==> config.mk <==
export PLATFORM = asap7
export DESIGN_NAME = mips_bus_arbiter
export DESIGN_NICKNAME = d
export VERILOG_FILES = /design/src/rtl/mips_bus_arbiter.sv
export SDC_FILE = /design/constraint.sdc
export NUM_CORES = 1
export LEC_CHECK = 0
export CORE_AREA = 1 1 9.9 10.1
export CORNER = BC
export DETAILED_ROUTE_END_ITERATION = 16
export DIE_AREA = 0 0 10.9 11.1
export DONT_BUFFER_PORTS = 1
export HOLD_SLACK_MARGIN = 6.0
export SLEW_MARGIN = 30
export SYNTH_ARGS = -nofsm -noshare
export SYNTH_HDL_FRONTEND = slang
export SYNTH_SLANG_ARGS = --single-unit
==> constraint.sdc <==
# times in ps, capacitances in fF
create_clock -name clk -period 260 [get_ports clk]
set_clock_uncertainty 15 [all_clocks]
set_input_delay 13 -clock clk [delete_from_list [all_inputs] [get_ports clk]]
set_output_delay 13 -clock clk [all_outputs]
set_load 1 [all_outputs]
==> src/rtl/mips_bus_arbiter.sv <==
// Two-master Avalon-style bus arbiter for mips_cpu_bus: m0 = instruction fetch, m1 = load/store.
// Optional macro MIPS_BUS_ARB_ROUND_ROBIN_EN selects round-robin tie-break instead of fixed m1 priority.
module mips_bus_arbiter #(
  parameter int unsigned TIMEOUT_CYCLES = 1023,
  parameter int unsigned TO_W           = 10
) (
  input  logic        clk,
  input  logic        reset,
  input  logic [31:0] m0_address,
  input  logic        m0_read,
  input  logic        m0_write,
  input  logic [31:0] m0_writedata,
  input  logic [3:0]  m0_byteenable,
  output logic        m0_waitrequest,
  output logic [31:0] m0_readdata,
  input  logic [31:0] m1_address,
  input  logic        m1_read,
  input  logic        m1_write,
  input  logic [31:0] m1_writedata,
  input  logic [3:0]  m1_byteenable,
  output logic        m1_waitrequest,
  output logic [31:0] m1_readdata,
  output logic [31:0] address,
  output logic        read,
  output logic        write,
  output logic [31:0] writedata,
  output logic [3:0]  byteenable,
  input  logic        waitrequest,
  input  logic [31:0] readdata,
  output logic [1:0]  grant,
  output logic        bus_timeout
);

  localparam logic [TO_W-1:0] TO_LIM = TO_W'(TIMEOUT_CYCLES);

  // State encoding doubles as the one-hot grant vector.
  typedef enum logic [1:0] {
    IDLE = 2'b00,
    OWN0 = 2'b01,
    OWN1 = 2'b10
  } state_e;

  state_e          state_q;
  logic            last_grant_q;  // 1 = m1 was granted last
  logic [TO_W-1:0] stall_q;
  logic [TO_W-1:0] stall_d;
  logic            bus_timeout_q;

  logic m0_req;
  logic m1_req;
  logic own_req;
  logic tie_m1;

  assign m0_req = m0_read | m0_write;
  assign m1_req = m1_read | m1_write;

`ifdef MIPS_BUS_ARB_ROUND_ROBIN_EN
  assign tie_m1 = ~last_grant_q;
`else
  logic unused_last_grant;
  assign tie_m1            = 1'b1;
  assign unused_last_grant = last_grant_q;
`endif

  assign stall_d     = stall_q + TO_W'(1);
  assign grant       = 2'(state_q);
  assign bus_timeout = bus_timeout_q;

  always_comb begin
    own_req = 1'b0;
    case (state_q)
      OWN0:    own_req = m0_req;
      OWN1:    own_req = m1_req;
      default: own_req = 1'b0;
    endcase
  end

  // Arbitration FSM, last-grant tracking and stall watchdog.
  always_ff @(posedge clk or posedge reset) begin
    if (reset) begin
      state_q       <= IDLE;
      last_grant_q  <= 1'b1;
      stall_q       <= '0;
      bus_timeout_q <= 1'b0;
    end else begin
      case (state_q)
        IDLE: begin
          stall_q <= '0;
          if (m1_req && (!m0_req || tie_m1)) begin
            state_q      <= OWN1;
            last_grant_q <= 1'b1;
          end else if (m0_req) begin
            state_q      <= OWN0;
            last_grant_q <= 1'b0;
          end
        end
        OWN0, OWN1: begin
          if (!own_req || !waitrequest) begin
            state_q <= IDLE;
            stall_q <= '0;
          end else if (TIMEOUT_CYCLES != 0 && stall_q != TO_LIM) begin
            stall_q <= stall_d;
            if (stall_d == TO_LIM) bus_timeout_q <= 1'b1;
          end
        end
        default: begin
          state_q <= IDLE;
          stall_q <= '0;
        end
      endcase
    end
  end

  // Bus mux follows the owner; write wins over a simultaneous read.
  always_comb begin
    address        = '0;
    read           = 1'b0;
    write          = 1'b0;
    writedata      = '0;
    byteenable     = '0;
    m0_waitrequest = 1'b1;
    m1_waitrequest = 1'b1;
    m0_readdata    = '0;
    m1_readdata    = '0;
    case (state_q)
      OWN0: begin
        address        = m0_address;
        read           = m0_read & ~m0_write;
        write          = m0_write;
        writedata      = m0_writedata;
        byteenable     = m0_byteenable;
        m0_waitrequest = ~(m0_req & ~waitrequest);
        m0_readdata    = readdata;
      end
      OWN1: begin
        address        = m1_address;
        read           = m1_read & ~m1_write;
        write          = m1_write;
        writedata      = m1_writedata;
        byteenable     = m1_byteenable;
        m1_waitrequest = ~(m1_req & ~waitrequest);
        m1_readdata    = readdata;
      end
      default: ;
    endcase
  end

endmodule

# After elaboration in Yosys (flattened, before gate mapping)
# Index checks and enable logic that the tools add are counted.
[totals]
latch_bits = 0
regBits = 13
memories = 0
ramBits = 0
word_cells = 47
romBits = 0
[classes]
div_mod_pow = 0
n_bitwise = 12
shifts = 0
magnitude_cmp = 0
n_mul = 0
n_mux = 17
n_addsub = 1
eq_ne = 7
reduce_logical = 7
[ops]
columns = ["cell", "count"]
rows = [
  ["$pmux W32 S2", 2],
  ["$mux W32", 2],
  ["$mux W10", 3],
  ["$add A10 B1 Y10 const B", 1],
  ["$eq A10 B10 Y1 const B", 1],
  ["$ne A10 B10 Y1 const B", 1],
  ["$pmux W4 S2", 1],
  ["$mux W2", 3],
  ["$ne A3 B3 Y1 const B", 2],
  ["$not A1 Y1", 6],
  ["$pmux W1 S2", 3],
  ["$and A1 B1 Y1", 4],
  ["$pmux W2 S2", 1],
  ["$reduce_and A4 Y1", 1],
  ["$eq A2 B1 Y1 const B", 1],
  ["$eq A2 B2 Y1 const B", 1],
  ["$logic_not A1 Y1", 2],
  ["$logic_not A2 Y1", 1],
  ["$mux W1", 2],
  ["$ne A2 B2 Y1 const B", 1],
  ["$or A1 B1 Y1", 2],
  ["$reduce_and A2 Y1", 1],
  ["$reduce_or A2 Y1", 1],
  ["$logic_or A1 B1 Y1", 1],
]

# Longest topological paths before layout
# Gate-level depths: netlist of run 1.
[logic_depth]
ltp_word = 6
ltp_mapped = 6
depth_no_buf = 4

# Worst setup path after synthesis of run 1
# Ideal clock, no wire load.
[synth_path]
path_type = "register -> register"
start = "register stall_q[0]"
end = "register bus_timeout_q (netlist: bus_timeout)"
setup_ps = 14.7
path_buffers = 0
setup_slack_ps = 64.1
arrival_time_ps = 166.2
synth_period_minus_slack_ps = 195.9
stages_incl_launch_ff = 5
required_time_ps = 230.3
cell_sequence = "DFFASRHQNx1 > OR5x1 > OR3x1 > XOR2x2 > AO31x2"
[synth_between]
elab_chain_len = 3
[synth_lines]
columns = ["element", "line", "text"]
rows = [
  ["from (decl)", "45", "logic [TO_W-1:0] stall_q;"],
  ["from (signal assigned)", "102", "stall_q <= stall_d;"],
  ["$add A10 B1 Y10", "65", "assign stall_d = stall_q + TO_W'(1);"],
  ["$eq A10 B10 Y1", "103", "if (stall_d == TO_LIM) bus_timeout_q <= 1'b1;"],
  ["$reduce_and A4 Y1 (no line) (*)", "--", ""],
  ["to (signal assigned)", "84", "bus_timeout_q <= 1'b0;"],
  ["to (signal assigned)", "103", ""],
  ["to (decl)", "47", "logic bus_timeout_q;"],
]
# Mark *: on every way between the ends. The rest lies on a longest branch, timed or not.
# A chain may end at the register's enable or synchronous reset.

# Final worst setup path of run 1
[layout_path]
start = "register state_q[1] (netlist: grant[1])"
end = "output port writedata[12]"
[layout_between]
elab_chain_len = 2
[layout_lines]
columns = ["element", "line", "text"]
rows = [
  ["from (decl)", "43", "state_e state_q;"],
  ["from (signal assigned)", "81", "state_q <= IDLE;"],
  ["from (signal assigned)", "90", "state_q <= OWN1;"],
  ["from (signal assigned)", "93", "state_q <= OWN0;"],
  ["$eq A2 B2 Y1 / $eq A2 B1 Y1 (equally long branches)", "125", "case (state_q)"],
  ["$pmux W32 S2 (*)", "125", ""],
  ["to (decl)", "26", "output logic [31:0] writedata,"],
]
# Marked as above.

==> impl_metrics.py, run 1 <==
metrics = {
    "run_status": {
        "outcome": "completed",
    },
    "critical_path": {
        "worst_path_largest_cell_delay_ps": 52,
        "crit_family": "buffers and inverters",
        "crit_path_max_fanout": 65,
        "cp-end-kind": "output pin",
        "r2r-start": "grant[1]",
        "crit_cells": 4,
        "crit_chain": "INVx2, AND2x2, BUFx6f, AO22x1",
        "cp.arrival_ps": 214,
        "r2r_cells": 5,
        "startpoint_type": "flop",
        "path_class": "flop to output pin",
        "crit_buf_inv": 2,
        "cp_slowest_cell": "DFFASRHQNx1",
        "required_ps": 232,
        "reg2reg_slack_ps": 47,
        "rr_endpoint": "grant[0]",
    },
    "finish": {
        "fin_cells": 309,
        "n_fill_cell": 405,
        "layout-drive-gt1-share_pct": 21.0,
        "area_delta_synth_final_pct": 8.55,
        "nets": 419,
        "antenna_cells": 0,
    },
    "clocking": {
        "clock_sinks": 13,
        "cts_buffer_depth": 2,
        "cts_tree": "done",
        "clock_latency_ps": 32,
        "cts_made_buffers": 3,
        "path_clk_slew_ps": 19,
        "root_buffer": "BUFx2",
        "ctsResizeCount": 0,
        "cts_max_level": 1,
    },
    "route": {
        "drt_iter0_drc": 53,
        "wl_um": 1240,
        "route.detailed.drc": 0,
        "via_per_inst": 9.42,
        "vias": 2910,
        "wire_per_inst_um": 4.01,
        "antenna_left": 0,
        "dr.pass1.iters": 4,
    },
    "grt": {
        "grt_first_pass_wirelength_um": 1660,
        "use_m3_pct": 18.1,
        "busiest_layer": "M3",
        "grt_use_m4_pct": 14.5,
        "grt-ovfl-total": 0,
        "track_usage_pct": 11.2,
        "grt_max_degree": 66,
        "grt_pass1_vias": 2771,
        "grtUsagem2_pct": 16.4,
    },
    "timing": {
        "max_freq_ghz": 4.13,
        "tightest_slew_ps": 68.2,
        "slew_viol_final": 0,
        "tns_ps": 0,
        "rsz0062_at_grt": "false",
        "min_period_ps": 242,
        "hold_violations": 0,
        "maxSlewHeadroom_pct": 78.7,
        "whs_ps": 6.80,
        "setup_viol": 0,
        "period_share_pct": 93.1,
    },
    "synth": {
        "synth_cells": 235,
        "ys.flop_type": "DFFASRHQNx1",
        "ys_warn_count": 1,
        "synth.top_cells.by_count": "AO22x1, AND3x1, BUFx2, DFFASRHQNx1, INVx1",
        "ys_ff_latch": 13,
        "synth.most_common_cell": "AO22x1",
        "synth_top_area_share_pct": 32.6,
        "syn_area_per_cell_um2": 0.118,
        "synthDistinctLibCells": 28,
        "yosysSeqAreaShare_pct": 17.7,
        "async_reset_ff_share_pct": 100,
        "synth_area_leaders": "AO22x1, AND3x1, DFFASRHQNx1",
        "synth_area_leader_cell": "AO22x1",
        "netlist_area_um2": 27.8,
    },
    "die": {
        "die_x_um": 10.9,
        "dieArea_um2": 121,
        "core-area_um2": 78.9,
        "placementRows": 33,
        "initial_core_util_pct": 35.2,
        "fp.dieH_um": 11.1,
        "ios": 314,
    },
    "place": {
        "port_buffers": 0,
        "routabilityCongestion": 0.586,
        "dpl.hpwl_um": 1080,
        "placedCellCount": 290,
    },
    "power_and_ir_drop": {
        "peakVddDrop_mv": 1.88,
        "p_per_area_nw_per_um2": 9240,
        "finalPower_mw": 0.279,
        "p_leak_nw": 14.4,
    },
    "flow_run": {
        "cap_violations": 0,
    },
    "worst_hold_path": {
        "hold_path.class": "primary input to asynchronous set/reset pin",
    },
}
[per-stage QoR]
step	worst slack (ps)	instance area, µm²	util [%]
after global routing	13.0	30.2	38.2
after detailed placement	44.7	28.6	36.3
after CTS	8.58	30.1	38.1
after global placement	47.0	28.6	36.3
after floorplan	64.1	28.3	-
final	17.8	30.2	38.2
[layer usage]
metal  vias to the layer above  share of wire (%)  wire (µm)
M2                        1359                 22        272
M6                           4                  0          0
M7                           -              0.081          1
M5                          10                 14        172
M1                         919                  -          -
M4                         190                 27        340
M3                         428                 36        451
[worst register-to-register path, stage by stage, from the launching register on]
cell	delay [ps]
DFFASRHQNx1	52
BUFx3	37
AND3x1	36
OA21x2	30
AO21x1	19
BUFx2	13
[cell type report]
type                       count  area, µm²  share of cell area (%)
multi-input combinational    180       19.9                    66.0
tie                           13      0.569                    1.88
clock buffer                   4      0.452                    1.50
tap                           66       1.92                    6.38
timing repair buffer          23       1.92                    6.38
sequential                    13       4.93                    16.3
inverter                      10      0.467                    1.55
[power breakdown]
part,switching (mW),total [mW],internal (mW)
Clock,0.0266,0.0679,0.0414
Combinational,0.0944,0.161,0.0665
Sequential,0.00357,0.0500,0.0464
[worst max path at each step]
stage                from       endpoint  slack (ps)
2_1_floorplan  stall_q[0]    bus_timeout          64
4_1_cts          grant[0]    address[24]           9
5_1_grt          grant[1]  writedata[31]          13
6_report         grant[1]  writedata[12]          18
3_5_place_dp     grant[0]    address[24]          45
3_3_place_gp     grant[0]    address[29]          47
[cell families (layout without fill, tap and decap cells)]
kind of cell,count (synthesis),count (layout),share of synthesized area (%)
AOI/OAI and AO/OA,88,88,40.6
buffers and inverters,41,37,10.5
other,1,13,0.157
DFF,13,13,17.7
and+or+nand+nor,90,90,29.9
xor gates and xnor gates,2,2,1.15
[registers in the layout, summed over array words and instances, names as in the netlist]
name         count
stall_q         10
grant            2
bus_timeout      1
[layout by cell type, fill, tap and decap left out, types with 4 or more instances in the layout]
cell type     n
AND3x1       68
AO22x1       69
DFFASRHQNx1  13
INVx1         8
BUFx3         7
OAI21x1       6
OR3x1         4
OA21x2        7
TIEHIx1      13
BUFx2        17
[what timing repair did]
action	CTS	global route
hold endpoints to repair	26	0
hold buffers	14	0
endpoints found under the setup margin	0	31
setup buffers	0	1
Power figures use the tool's default switching activity.
==> run 2: changes to the inputs <==
--- a/config.mk
+++ b/config.mk
@@ -5,6 +5,7 @@
 export SDC_FILE = /design/constraint.sdc
 export NUM_CORES = 1
 export LEC_CHECK = 0
+export ABC_AREA = 1
 export CORE_AREA = 1 1 9.9 10.1
 export CORNER = BC
 export DETAILED_ROUTE_END_ITERATION = 16
==> run 2 against run 1 <==
Against the previous run: sequential cell count stayed put; worst setup slack better by 3.3 ps; count of clock-buffer cells in the layout stayed put; clock power is 35% lower; largest cell class unchanged.
==> impl_metrics.py, run 2 <==
metrics = {
    "flow_run": {
        "cap_violations": 0,
    },
    "synth": {
        "yosys.area_share.simple_pct": 29.6,
        "synth-compound-area-share_pct": 37.1,
        "synth_area_leader_cell": "AO22x1",
        "syn_area_per_cell_um2": 0.109,
        "synth.most_common_cell": "NOR2x1",
        "synthDistinctLibCells": 24,
        "ys.flop_type": "DFFASRHQNx1",
        "synth_adder_area_share_pct": 0,
        "synth_top_area_share_pct": 30.8,
        "async_reset_ff_share_pct": 100,
        "yosysSeqAreaShare_pct": 16.7,
        "ys_warn_count": 1,
        "netlist_area_um2": 29.4,
        "synthXorXnorAreaFrac_pct": 3.81,
        "synth_area_leaders": "AO22x1, NOR2x1, DFFASRHQNx1",
        "ys_ff_latch": 13,
        "synth.top_cells.by_count": "NOR2x1, AO22x1, INVx1, BUFx2, DFFASRHQNx1",
        "synth_comb_area_leader": "compound AO/OA/AOI/OAI gates",
        "synth_cells": 270,
    },
    "die": {
        "placementRows": 33,
        "die_x_um": 10.9,
        "core-area_um2": 78.9,
        "initial_core_util_pct": 37.3,
        "ios": 314,
        "fp.dieH_um": 11.1,
        "dieArea_um2": 121,
    },
    "critical_path": {
        "crit_path_max_fanout": 56,
        "required_ps": 232,
        "startpoint_type": "flop",
        "cp-end-kind": "output pin",
        "cp.arrival_ps": 211,
        "path_class": "flop to output pin",
    },
    "clocking": {
        "ctsResizeCount": 0,
        "root_buffer": "BUFx2",
        "cts_max_level": 1,
        "cts_buffer_depth": 2,
        "cts_tree": "done",
        "clock_latency_ps": 30,
        "clock_sinks": 13,
        "cts_made_buffers": 3,
        "path_clk_slew_ps": 17,
    },
    "timing": {
        "maxSlewHeadroom_pct": 69.2,
        "max_freq_ghz": 4.19,
        "period_share_pct": 91.9,
        "setup_viol": 0,
        "tns_ps": 0,
        "tightest_slew_ps": 98.4,
        "slew_viol_final": 0,
        "hold_violations": 0,
        "min_period_ps": 239,
        "rsz0062_at_grt": "false",
    },
    "route": {
        "via_per_inst": 7.89,
        "wl_m4_um": 278,
        "dr.pass1.iters": 4,
        "drt-m2-wl_um": 332,
        "vias": 2755,
        "drt_iter0_drc": 59,
        "route.detailed.drc": 0,
        "antenna_left": 0,
        "wl_m3_um": 374,
        "wl_um": 1130,
        "wire_per_inst_um": 3.25,
    },
    "grt": {
        "grt_pass1_vias": 2682,
        "grt_first_pass_wirelength_um": 1570,
        "grt-ovfl-total": 0,
        "grt_max_degree": 71,
        "track_usage_pct": 10.5,
    },
    "run_status": {
        "outcome": "completed",
    },
    "finish": {
        "antenna_cells": 0,
        "final_common_cell": "NOR2x1",
        "largest_reg_flops": 10,
        "layout-drive-gt1-share_pct": 18.7,
        "nets": 459,
        "mostFrequentLayoutCells": "NOR2x1, AO22x1, INVx1",
        "area_delta_synth_final_pct": 8.57,
        "n_fill_cell": 393,
        "regMostFlops": "stall_q",
    },
    "power_and_ir_drop": {
        "peakVddDrop_mv": 4.50,
        "p_leak_nw": 13.4,
        "p_per_area_nw_per_um2": 13300,
        "finalPower_mw": 0.426,
    },
    "worst_hold_path": {
        "hold_path.class": "primary input to asynchronous set/reset pin",
    },
    "place": {
        "dpl.hpwl_um": 1010,
        "routabilityCongestion": 0.621,
        "port_buffers": 0,
    },
}
## run 2: worst paths after layout
kind	cells past startpoint	from	slack, ps	to
min reg2reg	1	bus_timeout	23	bus_timeout
max	5	grant[0]	21	writedata[7]
min	5	reset	10	stall_q[9]
max in group asynchronous	5	reset	209	stall_q[3]
min in group clk	4	m1_read	11	grant[1]
max reg2reg	8	grant[0]	40	grant[0]
## run 2: power by group
part,switching [mW],total (mW),internal (mW)
clock network,0.0239,0.0444,0.0205
registers,0.00953,0.0630,0.0535
logic,0.202,0.319,0.116
## run 2: repair_timing
item	in CTS	in global routing
setup buffers	0	0
hold buffers	13	0
hold endpoints to repair	26	0
endpoints found under the setup margin	0	0
## run 2: cell type report
class	count	area [µm²]	share of cell area, %
timing repair buffer	18	1.39	4.33
multi-input combinational	189	20.8	65.0
clock buffer	4	0.292	0.912
sequential	13	4.93	15.4
tie	13	0.569	1.78
inverter	46	2.10	6.57
tap	66	1.92	6.02
## run 2: critical path, cell delays in order, from the launching register on
cell and delay (ps):
DFFASRHQNx1 63, INVx2 16, NAND2x2 12, INVx1 10, BUFx3 30, AO22x1 35
## run 2: metal layers
layer,global-route usage (%),part of all wire (%)
M7,0,0
M6,0,0
M5,7.55,13
M4,12.3,25
M3,14.7,33
M2,18.7,29
## run 2: kinds of logic (layout without fill, tap and decap cells)
kind of cell	after synthesis	in the layout
AO/OA/AOI/OAI	86	86
XOR/XNOR	7	7
buffers and inverters	67	68
flip-flops	13	13
other	1	13
AND/OR/NAND/NOR	96	96
## run 2: through the flow
| stage | util, % | std cells | area, µm² | setup WS [ps] | hold WS, ps |
|---|---|---|---|---|---|
| after floorplan | - | 282 | 30.0 | 65.9 | 0.551 |
| after global placement | 38.9 | 332 | 30.7 | 59.8 | 4.97 |
| after detailed placement | 38.9 | 332 | 30.7 | 57.4 | 5.30 |
| after CTS | 40.5 | 349 | 32.0 | 22.0 | 9.70 |
| after global routing | 40.5 | 349 | 32.0 | 12.0 | 10.7 |
| final | 40.5 | 349 | 32.0 | 21.2 | 9.58 |
==> run 3: changes to the inputs <==
--- a/config.mk
+++ b/config.mk
@@ -11,6 +11,7 @@
 export DETAILED_ROUTE_END_ITERATION = 16
 export DIE_AREA = 0 0 10.9 11.1
 export DONT_BUFFER_PORTS = 1
+export GPL_TIMING_DRIVEN = 0
 export HOLD_SLACK_MARGIN = 6.0
 export SLEW_MARGIN = 30
 export SYNTH_ARGS = -nofsm -noshare
==> run 3 against run 2 <==
Against the previous run: worst setup slack got worse by 1.8 ps; routed wire length is 5.6% higher; sequential power hardly changed; first-iteration DRC count down 63%; count of clock-buffer cells in the layout unchanged; critical path depth is the same; cell area grew 3.6%; utilization rose by 1.5 points; hold slack worse by 0.91 ps; combinational power up 6.6%; fmax shrank 0.73%; largest power group unchanged.
==> impl_metrics.py, run 3 (synthesis results as in run 2) <==
metrics = {
    "finish": {
        "regMostFlops": "stall_q",
        "antenna_cells": 0,
        "fin_cells": 365,
        "fin_util_pct": 42.0,
        "multi_input_comb_area_um2": 20.8,
        "n_fill_cell": 416,
        "area_delta_synth_final_pct": 12.5,
        "mostFrequentLayoutCells": "NOR2x1, AO22x1, INVx1",
        "layout-drive-gt1-share_pct": 23.1,
        "largest_reg_flops": 10,
        "ff_latch_area_um2": 4.93,
        "final_common_cell": "NOR2x1",
        "nets": 475,
    },
    "route": {
        "wl_m4_um": 271,
        "drt-m2-wl_um": 352,
        "wl_m3_um": 416,
        "dr.pass1.iters": 2,
        "drt_iter0_drc": 22,
        "wire_per_inst_um": 3.28,
        "route.detailed.drc": 0,
        "wl_um": 1200,
        "via_per_inst": 7.77,
        "antenna_left": 0,
        "vias": 2837,
    },
    "critical_path": {
        "required_ps": 232,
        "reg2reg_slack_ps": 24,
        "cp-end-kind": "output pin",
        "startpoint_type": "flop",
        "path_class": "flop to output pin",
        "crit_path_max_fanout": 10,
        "cp.arrival_ps": 213,
    },
    "place": {
        "dpl.hpwl_um": 1060,
        "port_buffers": 0,
        "placedCellCount": 348,
        "routabilityCongestion": 0.628,
    },
    "die": {
        "fp.dieH_um": 11.1,
        "die_x_um": 10.9,
        "core-area_um2": 78.9,
        "ios": 314,
        "placementRows": 33,
        "initial_core_util_pct": 37.3,
        "dieArea_um2": 121,
    },
    "clocking": {
        "cts_buffer_depth": 2,
        "root_buffer": "BUFx2",
        "cts_max_level": 1,
        "cts_tree": "done",
        "cts_made_buffers": 3,
        "clock_sinks": 13,
        "postCtsSetupRepairBufs": 0,
        "path_clk_slew_ps": 18,
        "clock_latency_ps": 31,
    },
    "timing": {
        "hold_violations": 0,
        "min_period_ps": 241,
        "max_freq_ghz": 4.16,
        "rsz0062_at_grt": "false",
        "period_share_pct": 92.5,
        "tightest_slew_ps": 54.3,
        "setup_viol": 0,
        "slew_viol_final": 0,
        "tns_ps": 0,
        "maxSlewHeadroom_pct": 83.0,
    },
    "grt": {
        "track_usage_pct": 11.1,
        "grt_first_pass_wirelength_um": 1640,
        "grt-ovfl-total": 0,
        "grt_pass1_vias": 2747,
        "grt_max_degree": 14,
    },
    "run_status": {
        "outcome": "completed",
    },
    "flow_run": {
        "cap_violations": 0,
    },
    "power_and_ir_drop": {
        "p_per_area_nw_per_um2": 13600,
        "p_leak_nw": 14.2,
        "peakVddDrop_mv": 2.27,
    },
    "worst_hold_path": {
        "hold_path.class": "primary input to asynchronous set/reset pin",
    },
}
-- run 3: layout make-up --
| type | instances | area share (%) |
|---|---|---|
| inverters | 46 | 6.34 |
| plain buffers | 21 | 4.84 |
| clock buffers | 4 | 0.880 |
| repair buffers | 13 | 2.86 |
| multi-input cells | 189 | 62.7 |
| flip-flops and latches | 13 | 14.9 |
| tie cells | 13 | 1.72 |
| well taps | 66 | 5.81 |
-- run 3: path summary, 6_finish.rpt --
check                       startpoint             to  depth (start not counted)
max                           grant[0]  writedata[12]                          5
min                              reset     stall_q[0]                          5
min in group clk              m0_write     stall_q[6]                          5
min reg2reg                bus_timeout    bus_timeout                          1
max reg2reg                   grant[0]       grant[0]                          9
max in group asynchronous        reset       grant[1]                          5
-- run 3: critical path, stage by stage (launching register included) --
cell         delay (ps)
DFFASRHQNx1          63
INVx2                16
NAND2x2              18
INVx1                25
BUFx2                28
AO22x1               28
-- run 3: stage by stage --
step           setup slack (ps)  hold slack (ps)  cell area (µm²)  power (mW)
6_report                   19.4             8.68             33.1       0.449
2_1_floorplan              65.9            0.551             30.0       0.350
4_1_cts                    19.3             8.63             33.1       0.453
3_5_place_dp               51.0             5.57             31.9       0.399
5_1_grt                    8.77             10.1             33.1       0.472
3_3_place_gp               51.2             6.02             31.9       0.397
-- run 3: repair_timing --
action                                  in CTS  in global routing
resized for setup                            0                  0
hold buffers                                13                  0
endpoints found under the hold margin       26                  0
endpoints found under the setup margin       0                  0
-- run 3: layer usage --
| metal | up-vias | track usage (%) |
|---|---|---|
| M5 | 4 | 8.17 |
| M3 | 419 | 16.9 |
| M6 | 0 | 0 |
| M7 | - | 0 |
| M2 | 1287 | 19.9 |
| M1 | 949 | - |
| M4 | 178 | 11.1 |
-- run 3: where the power goes --
| group | switching (mW) | internal (mW) |
|---|---|---|
| logic | 0.212 | 0.128 |
| clock network | 0.0258 | 0.0205 |
| registers | 0.00943 | 0.0534 |
| total | 0.247 | 0.202 |
